File: config.mk
export PLATFORM = ihp-sg13g2
export DESIGN_NAME = serial_word_receiver
export DESIGN_NICKNAME = d
export VERILOG_FILES = /design/src/rtl/serial_word_receiver.sv
export SDC_FILE = /design/constraint.sdc
export NUM_CORES = 1
export LEC_CHECK = 0
export BUFFER_PORTS_ARGS = -buffer_cell sg13g2_buf_2
export CAP_MARGIN = 20
export CORE_ASPECT_RATIO = 0.6
export CORE_UTILIZATION = 44
export CTS_BUF_LIST = sg13g2_buf_16
export DETAILED_ROUTE_END_ITERATION = 10
export GPL_ROUTABILITY_DRIVEN = 0
export GPL_TIMING_DRIVEN = 0
export PLACE_DENSITY = 0.65
export SYNTH_ARGS = -nofsm -noshare
export SYNTH_HDL_FRONTEND = slang
export SYNTH_SLANG_ARGS = --single-unit
File: constraint.sdc
create_clock -name clk -period 1.1 [get_ports clk]
set_input_delay 0 -clock clk [delete_from_list [all_inputs] [get_ports clk]]
set_output_delay 0 -clock clk [all_outputs]
set_load 0.005 [all_outputs]
File: src/rtl/serial_word_receiver.sv
// ---------------------------------------------------------------------------
// serial_word_receiver
//
// Receive end of a one-bit serial link. Waits for a start beat (an accepted
// beat with ser_data=1), shifts in WIDTH data bits LSB first, and presents the
// assembled word on a valid/ready port. Beats with ser_valid=0 are gaps and
// leave the state and the counter unchanged. Accepted zero beats in IDLE are
// idle fill and are ignored.
//
// Optional feature (compile-time macro PARITY_CHECK_EN):
//   defined   - one even-parity beat follows the data bits. The parity bit
//               must equal the XOR of the data bits. On a mismatch the word
//               is dropped and frame_err pulses for one cycle.
//   undefined - SHIFT goes straight to HOLD, and frame_err is tied to 0.
//
// Parameters:
//   WIDTH       data bits per word, 2..64
//
// Ports:
//   clk         rising-edge clock
//   rst_n       synchronous active-low reset
//   ser_valid   serial beat present this cycle
//   ser_data    serial bit value
//   ser_ready   receiver accepts a beat this cycle (0 only while a word is held)
//   word_valid  word_data holds a complete word
//   word_data   assembled word; bit 0 is the first data bit received
//   word_ready  consumer takes the word this cycle
//   frame_err   one-cycle pulse: parity mismatch, word dropped
// ---------------------------------------------------------------------------
module serial_word_receiver #(
  parameter int WIDTH = 32
) (
  input  logic             clk,
  input  logic             rst_n,
  input  logic             ser_valid,
  input  logic             ser_data,
  output logic             ser_ready,
  output logic             word_valid,
  output logic [WIDTH-1:0] word_data,
  input  logic             word_ready,
  output logic             frame_err
);

  localparam int CW = $clog2(WIDTH + 1);
  localparam logic [CW-1:0] LAST_BIT = CW'(WIDTH - 1);
  localparam logic [CW-1:0] MAX_CNT  = CW'(WIDTH);

  typedef enum logic [1:0] {
    IDLE   = 2'd0,
    SHIFT  = 2'd1,
`ifdef PARITY_CHECK_EN
    PARITY = 2'd2,
`endif
    HOLD   = 2'd3
  } state_t;

  state_t           state, state_nxt;
  logic [CW-1:0]    cnt, cnt_nxt;
  logic [WIDTH-1:0] sr, sr_nxt;
  logic [WIDTH-1:0] word_data_nxt;
  logic             accept;

  // Handshake flags are decoded straight from the state.
  assign ser_ready  = (state != HOLD);
  assign word_valid = (state == HOLD);
  assign accept     = ser_valid && ser_ready;

`ifdef PARITY_CHECK_EN
  logic frame_err_nxt;
`endif

  // -------------------------------------------------------------------------
  // Next-state logic
  // -------------------------------------------------------------------------
  always_comb begin
    // NOTE: every output of this block gets a default before the case, so no
    // path can leave a signal unassigned and infer a latch.
    state_nxt     = state;
    cnt_nxt       = cnt;
    sr_nxt        = sr;
    word_data_nxt = word_data;
`ifdef PARITY_CHECK_EN
    frame_err_nxt = 1'b0;
`endif

    case (state)
      IDLE: begin
        if (accept && ser_data) begin
          state_nxt = SHIFT;
          cnt_nxt   = '0;
        end
      end

      SHIFT: begin
        if (accept) begin
          // Shifting in from the top places beat number cnt at bit cnt once
          // all WIDTH beats have arrived, so bit 0 ends up as the first bit.
          sr_nxt  = {ser_data, sr[WIDTH-1:1]};
          cnt_nxt = cnt + 1'b1;
          if (cnt == LAST_BIT) begin
`ifdef PARITY_CHECK_EN
            state_nxt = PARITY;
`else
            state_nxt     = HOLD;
            word_data_nxt = sr_nxt;
`endif
          end
        end
      end

`ifdef PARITY_CHECK_EN
      PARITY: begin
        if (accept) begin
          if (ser_data == ^sr) begin
            state_nxt     = HOLD;
            word_data_nxt = sr;
          end else begin
            state_nxt     = IDLE;
            frame_err_nxt = 1'b1;
          end
        end
      end
`endif

      HOLD: begin
        // Any beat offered here is refused because ser_ready is low.
        if (word_ready) state_nxt = IDLE;
      end

      default: state_nxt = IDLE;
    endcase
  end

  // -------------------------------------------------------------------------
  // State registers
  // -------------------------------------------------------------------------
  // NOTE: state updates use non-blocking assignments so every register
  // samples the pre-edge values regardless of statement order.
  always_ff @(posedge clk) begin
    // NOTE: reset is synchronous, so it is just the first branch inside the
    // clocked block; rst_n does not appear in the sensitivity list.
    if (!rst_n) begin
      state     <= IDLE;
      cnt       <= '0;
      word_data <= '0;
    end else begin
      state     <= state_nxt;
      cnt       <= cnt_nxt;
      word_data <= word_data_nxt;
    end
  end

  // NOTE: the shift register has no reset: every bit is overwritten by a new
  // data beat before word_data can pick it up.
  always_ff @(posedge clk) begin
    sr <= sr_nxt;
  end

`ifdef PARITY_CHECK_EN
  always_ff @(posedge clk) begin
    if (!rst_n) frame_err <= 1'b0;
    else        frame_err <= frame_err_nxt;
  end
`else
  assign frame_err = 1'b0;
`endif

  // -------------------------------------------------------------------------
  // Word-path properties, checked on pre-edge values
  // -------------------------------------------------------------------------
  always_ff @(posedge clk) begin
    if (rst_n) begin
      assert (!(word_valid && frame_err));
      assert (cnt <= MAX_CNT);
      if (word_valid && !word_ready) assert (word_data_nxt == word_data);
    end
  end

endmodule

==> results.md, run 1 <==
* Status: finished with violations
* Failing checks: fanout limit, setup timing
* # setup viols final at 31
* Seq/Total Area, Yosys at 0.638
* Area occupied by multi-input gates at roughly 0.0020 sq mm
* Max-fanout violation count at 1
* Leading cell type in the layout, fill and taps excluded: tiehi
* Share of layout cells above drive strength 1 at 0.327
* Port Buffers at 38
* Largest net degree at the start of global routing at 17
* HP Class: in -> reg
* Worst-Margin Slew at around 0.24 ns
* Longest Clk Path Bufs at 2
* Clock Pin Slew Worst Setup and Hold Paths at about 0.02 ns
* Cell count of the worst hold path at 4
* CP max FO at 8
* Worst VDD drop at around 14 mV
* CP Launch Type: register
* Vias at 2091
* Area contributors post-synth: dfrbpq_1 (64%), mux2_1 (10%), a21oi_1 (5.8%), nand2b_1 (5.8%), nand2_1 (5.2%)
* WP buf/inv at 5
* Die X at between 150 and 200 um
* CTS sink count at a little over 70
* R2R cell count at 9
* Power Density at between 800 and 900 mW/mm^2
* Skew-Pair Late Insertion Delay at 0.21 ns
* CTS root buf: buf_16
* Tcrit/Tclk final at 1.06
* Non-Filler Instances at between 400 and 500
* Hold Vio Cnt, Final at 0
* Crit path capture: word_data[12]
* Critical path depth at 9
* Max-cap violations at 0
* CP cell instances: nand3b_1 -> buf_2 -> nor4_2 -> buf_8 -> buf_16 -> buf_16 -> buf_16 -> nand2_2 -> a21oi_2
* Final WL at around 9500 um
* RR Startpoint: state[1]
* Critical Path End Type: register
* # Taps at 0
* Setup ws final at -0.0619 ns
* Area Growth Syn to Fin at 46.7%
* Worst path most repeated cell: buf_16
* Fmax at about 860 MHz
* Hold Slack at approximately 0.028 ns
* Fin crit period at ~1.2 ns
* DRT iter0 DRCs at a little over 60
* Vias in the first global route at about 2200
* Core Rows at 22
* Placed Cells at between 300 and 400
* Rel. slew slack at 0.903
* Die ar. at about 0.022 sq mm
* N_diodes at 0
* CTS tree: built
* H-tree Lvls at 4
* Fin. max-slew vios at 0
* RSZ-0062 raised after global routing: yes
* Crit path largest cell delay at around 0.18 ns
* Final net count at about 420
* Synthesis-stage register bit count at just over 70
* Yosys warns at 1
* Mapped Area at around 0.0055 sq mm
* GRT Util Overall at 0.0617
* Core outline area at 0.0119 sq mm
* Post-synth top area share at 0.638
* Final instance area at 0.00800 sq mm
* First-pass GRT wire length at approximately 14000 um
* Num CTS Buffers at 17
* WP data arrival at roughly 1.2 ns
* Initial core utilization at 0.458
* Worst path required time at around 1.2 ns
* Chip height at 121 um
* Placed wire-length estimate at ~6500 um
* Initial antenna violation count at 0
* Mean post-synth cell area at between 20 and 25 sq um
* Slowest cell on the critical path: dfrbpq_2
* R2R setup slack at -0.06 ns
* Via density at between 4 and 5
* Synth Instances at roughly 260
* Remaining Overflow, GRT at 0
* Reg2Reg Capture Point: word_data[12]
* Placement Cell Area at roughly 0.0064 sq mm
* Static leakage at between 0.3 and 0.4 uW
* Antenna viol nets, final at 0
* Residual DRC at 0
* I/O Pins at 40
* Drt wl/cell at approximately 23 um
* Critical path's top delay family: buffers and inverters
* Crit path kind: reg -> reg
* Fillers at between 500 and 600
* Tot Pwr at roughly 7200 uW
* Seq. cell area at around 0.0035 sq mm
* Commonest non-fill, non-tap cells in the layout: tiehi (71), dfrbpq_1 (66), buf_2 (46), nand2b_1 (35), mux2_1 (31)
* Synth area leader: dfrbpq_1
* CP startpoint: state[1]
* Clock skew at 0.00567 ns
* Synth unique cells at 24
* Number of iterations in the first detailed-routing pass at 3
-- how the worst min path moves through the flow --
stage,end,start
after floorplan,state[1],rst_n
after global placement,state[1],rst_n
after detailed placement,state[1],rst_n
after CTS,state[1],word_ready
after global routing,state[1],word_ready
final,state[1],word_ready
-- state kept, by name (all words and copies together) (netlist names) --
name and count:
word_data 32, state 2, cnt 6, sr 31
-- metrics by stage --
stage / util / worst slack, ns / setup TNS [ns]
2_1_floorplan: - / 0.101 / 0
3_3_place_gp: 0.530 / -0.0498 / -1.25
3_5_place_dp: 0.538 / -0.588 / -17.90
4_1_cts: 0.663 / -0.0649 / -1.34
5_1_grt: 0.673 / -0.132 / -3.86
6_report: 0.673 / -0.0619 / -1.16
-- report_power, final --
group          switching (uW)  total (uW)  internal (uW)
Sequential               92.4        3790           3700
Combinational            99.6         211            112
Clock                     911        3160           2250
-- logic make-up (layout without fill, tap and decap cells) --
kind of cell	Yosys count	after routing	synth area share
AND/OR/NAND/NOR	93	93	0.144
flip-flops	71	71	0.638
AO/OA/AOI/OAI	37	37	0.0616
multiplexers	31	31	0.103
buffers and inverters	19	111	0.0399
XOR/XNOR	4	4	0.0106
other	2	72	0.00266
-- cell type report --
class                      instances  share of cell area
clock inverter                     9             0.00612
timing repair buffer              66               0.108
buffer                            15              0.0395
inverter                           4             0.00272
sequential                        71               0.436
tie                               72              0.0653
multi-input combinational        165               0.246
clock buffer                      17              0.0964
-- cell usage after synthesis --
| library cell | count |
|---|---|
| a21oi_1 | 35 |
| and2_1 | 1 |
| and3_1 | 1 |
| buf_1 | 7 |
| buf_2 | 3 |
| buf_8 | 5 |
| dfrbpq_1 | 71 |
| inv_1 | 4 |
| mux2_1 | 31 |
| nand2_1 | 39 |
| nand2b_1 | 35 |
| nand3_1 | 2 |
| nand3b_1 | 1 |
| nor2_1 | 6 |
| nor2b_1 | 2 |
| nor3_1 | 1 |
| nor4_1 | 2 |
| nor4_2 | 1 |
| o21ai_1 | 2 |
| or2_1 | 2 |
| tiehi | 1 |
| tielo | 1 |
| xnor2_1 | 3 |
| xor2_1 | 1 |
-- layer usage --
metal | global-route usage | wire (um) | vias to the layer above
Metal1 | - | - | 1156
Metal2 | 0.143 | 5100 | 927
Metal3 | 0.107 | 4420 | 8
Metal4 | 0 | 13 | 0
Metal5 | 0 | 0 | -
-- worst reg2reg max path, stage by stage, from the launching register on --
cell and delay (ns):
dfrbpq_2 0.18, nand3b_1 0.10, buf_2 0.10, nor4_2 0.17
buf_8 0.13, buf_16 0.08, buf_16 0.07, buf_16 0.07
nand2_2 0.06, a21oi_2 0.07
-- what timing repair did --
| action | in CTS | in global routing |
|---|---|---|
| setup buffers | 9 | 4 |
| gates resized for setup | 80 | 22 |
| hold buffers | 2 | 0 |
| pin swaps | 21 | 16 |
| endpoints found under the setup margin | 58 | 58 |
| endpoints found under the hold margin | 3 | 0 |
| gates cloned | 0 | 0 |
Note: power is estimated with default switching activity, not from simulation.
==> run 2, diff against run 1 <==
Settings changed: SKIP_LAST_GASP set to 1.
==> run 2 against run 1 <==
Highest routed layer unchanged; register-to-register slack is essentially flat; critical endpoint unchanged; clock skew shrank 0.00057 ns; clock power is essentially flat; critical path depth is the same; setup slack lost 0.0080 ns; total power shrank 0.11%; final area is essentially flat; the run still ends with fanout limit, setup timing unresolved; sequential share of layout area is essentially flat; cell count is the same; wire length shrank 0.56%; sequential cell count is the same.
==> results.md, run 2 (synthesized netlist as in run 1, its figures left out) <==
* WL Metal4 at 15 um (+15%)
* Fmax at 855 MHz (-0.68%)
* Status: finished with violations
* Biggest register: word_data
* Leading cell type in the layout, fill and taps excluded: tiehi
* N_diodes at 0 (unchanged)
* Largest net degree at the start of global routing at 17 (unchanged)
* Placement Cell Area at 0.00640 sq mm (unchanged)
* Core Rows at 22 (unchanged)
* Commonest non-fill, non-tap cells in the layout: tiehi (71), dfrbpq_1 (66), buf_2 (44), nand2b_1 (35), mux2_1 (31)
* Worst path most repeated cell: buf_16
* Worst VDD drop at 14.6 mV (+2.7%)
* CP max FO at 8 (unchanged)
* Clock skew at 0.00510 ns (-0.000567 ns)
* Fin. max-slew vios at 0 (unchanged)
* DRT iter0 DRCs at 54 (-11%)
* GRT Util Overall at 0.0615 (-0.000233)
* Crit path largest cell delay at 0.18 ns (about the same)
* Core outline area at 0.0119 sq mm (unchanged)
* Die X at 179 um (unchanged)
* Static leakage at 0.315 uW (+0.24%)
* Initial core utilization at 0.458 (unchanged)
* Setup ws final at -0.0699 ns (-0.00797 ns)
* Port Buffers at 38 (unchanged)
* DRT Metal2 WL at 5040 um (-1.0%)
* Remaining Overflow, GRT at 0 (unchanged)
* CP Launch Type: register
* First-pass GRT wire length at 14400 um (-0.35%)
* Fin crit period at 1.17 ns (+0.00797 ns)
* CP cell instances: nand3b_1 -> buf_2 -> nor4_2 -> buf_8 -> buf_16 -> buf_16 -> buf_16 -> nand2_2 -> a21oi_2
* Setup TNS at -1.48 ns (-0.313 ns)
* Share of layout cells above drive strength 1 at 0.317 (-0.00955)
* CTS root buf: buf_16
* Placed wire-length estimate at 6520 um (unchanged)
* Final net count at 417 (unchanged)
* I/O Pins at 40 (unchanged)
* Tcrit/Tclk final at 1.06 (+0.00724)
* Final core occ at 0.673 (about the same)
* Area Growth Syn to Fin at 46.8% (about the same)
* Number of iterations in the first detailed-routing pass at 4 (+1)
* Longest Clk Path Bufs at 2 (unchanged)
* RSZ-0062 raised after global routing: yes
* Crit path kind: reg -> reg
* Worst path required time at 1.18 ns (about the same)
* Max-cap violations at 0 (unchanged)
* Die ar. at 0.0217 sq mm (unchanged)
* Non-Filler Instances at 419 (unchanged)
* Final instance area at 0.00800 sq mm (about the same)
* H-tree Lvls at 4 (unchanged)
* Hold Slack at 0.0281 ns (+0.000205 ns)
* Max-fanout violation count at 1 (unchanged)
* WP data arrival at 1.25 ns (about the same)
* Clock Pin Slew Worst Setup and Hold Paths at 0.02 ns (about the same)
* Critical Path End Type: register
* Initial antenna violation count at 0 (unchanged)
* HP Class: in -> reg
* Residual DRC at 0 (unchanged)
* CTS sink count at 71 (unchanged)
* Antenna viol nets, final at 0 (unchanged)
* Placed Cells at 378 (unchanged)
* Hold Vio Cnt, Final at 0 (unchanged)
* # Taps at 0 (unchanged)
* Failing checks: fanout limit, setup timing
* Skew-Pair Late Insertion Delay at 0.21 ns (about the same)
* Worst-Margin Slew at 0.268 ns (+0.0258 ns)
* Final WL at 9480 um (-0.56%)
* Max FFs per register at 32 (unchanged)
* Num CTS Buffers at 17 (unchanged)
* Power Density at 895 mW/mm^2 (-0.13%)
* Vias at 2094 (+0.14%)
* Via density at 5.00 (+0.14%)
* CTS tree: built
* Metal3 Wirelength at 4420 um (about the same)
* Chip height at 121 um (unchanged)
* Slowest cell on the critical path: dfrbpq_2
* Vias in the first global route at 2240 (+0.089%)
* Drt wl/cell at 22.6 um (-0.56%)
* Biggest regs: word_data x32, sr x31, cnt x6
* Rel. slew slack at 0.893 (-0.0103)
* # setup viols final at 33 (+6.5%)
run 2: layout make-up:
| type | count | area (sq um) |
|---|---|---|
| Sequential cell | 71 | 3490 |
| Clock inverter | 9 | 49.0 |
| Inverter | 4 | 21.8 |
| Buffer | 15 | 316 |
| Fill cell | 539 | 3890 |
| Tie cell | 72 | 523 |
| Timing Repair Buffer | 66 | 876 |
| Clock buffer | 17 | 771 |
| Multi-Input combinational cell | 165 | 1960 |
run 2: critical path, delay by kind of cell (launching register included):
family,cells,cell delay [ns]
AO/OA/AOI/OAI,1,0.07
AND/OR/NAND/NOR,3,0.32
flip-flops,1,0.18
buffers and inverters,5,0.46
run 2: what timing repair did:
action / CTS / global route
gates resized for setup: 77 / 22
hold endpoints to repair: 3 / 0
setup buffers: 9 / 4
endpoints found under the setup margin: 58 / 58
hold buffers: 2 / 0
pin swaps: 21 / 17
run 2: worst paths after layout:
check	startpoint	end	slack, ns	cells after the start
worst max-delay path	state[1]	word_data[12]	-0.07	9
worst min-delay path	word_ready	state[1]	0.03	4
worst max register to register	state[1]	word_data[12]	-0.07	9
worst min register to register	sr[1]	word_data[0]	0.29	2
run 2: routing by layer:
layer   part of all wire  track usage
Metal3              0.47        0.108
Metal2              0.53        0.142
Metal4            0.0016            0
Metal5                 0            0
run 2: power breakdown:
group / internal, uW / switching, uW / total [uW]
clock: 2250 / 910 / 3160
combinational: 112 / 99.2 / 211
sequential: 3700 / 87.0 / 3790
total: 6060 / 1100 / 7160
run 2: metrics by stage:
stage                     worst slack [ns]  power (uW)
after floorplan                      0.101        3920
after global placement             -0.0498        3970
after detailed placement            -0.588        3990
after CTS                          -0.0649        7180
after global routing                -0.132        7320
final                              -0.0699        7160
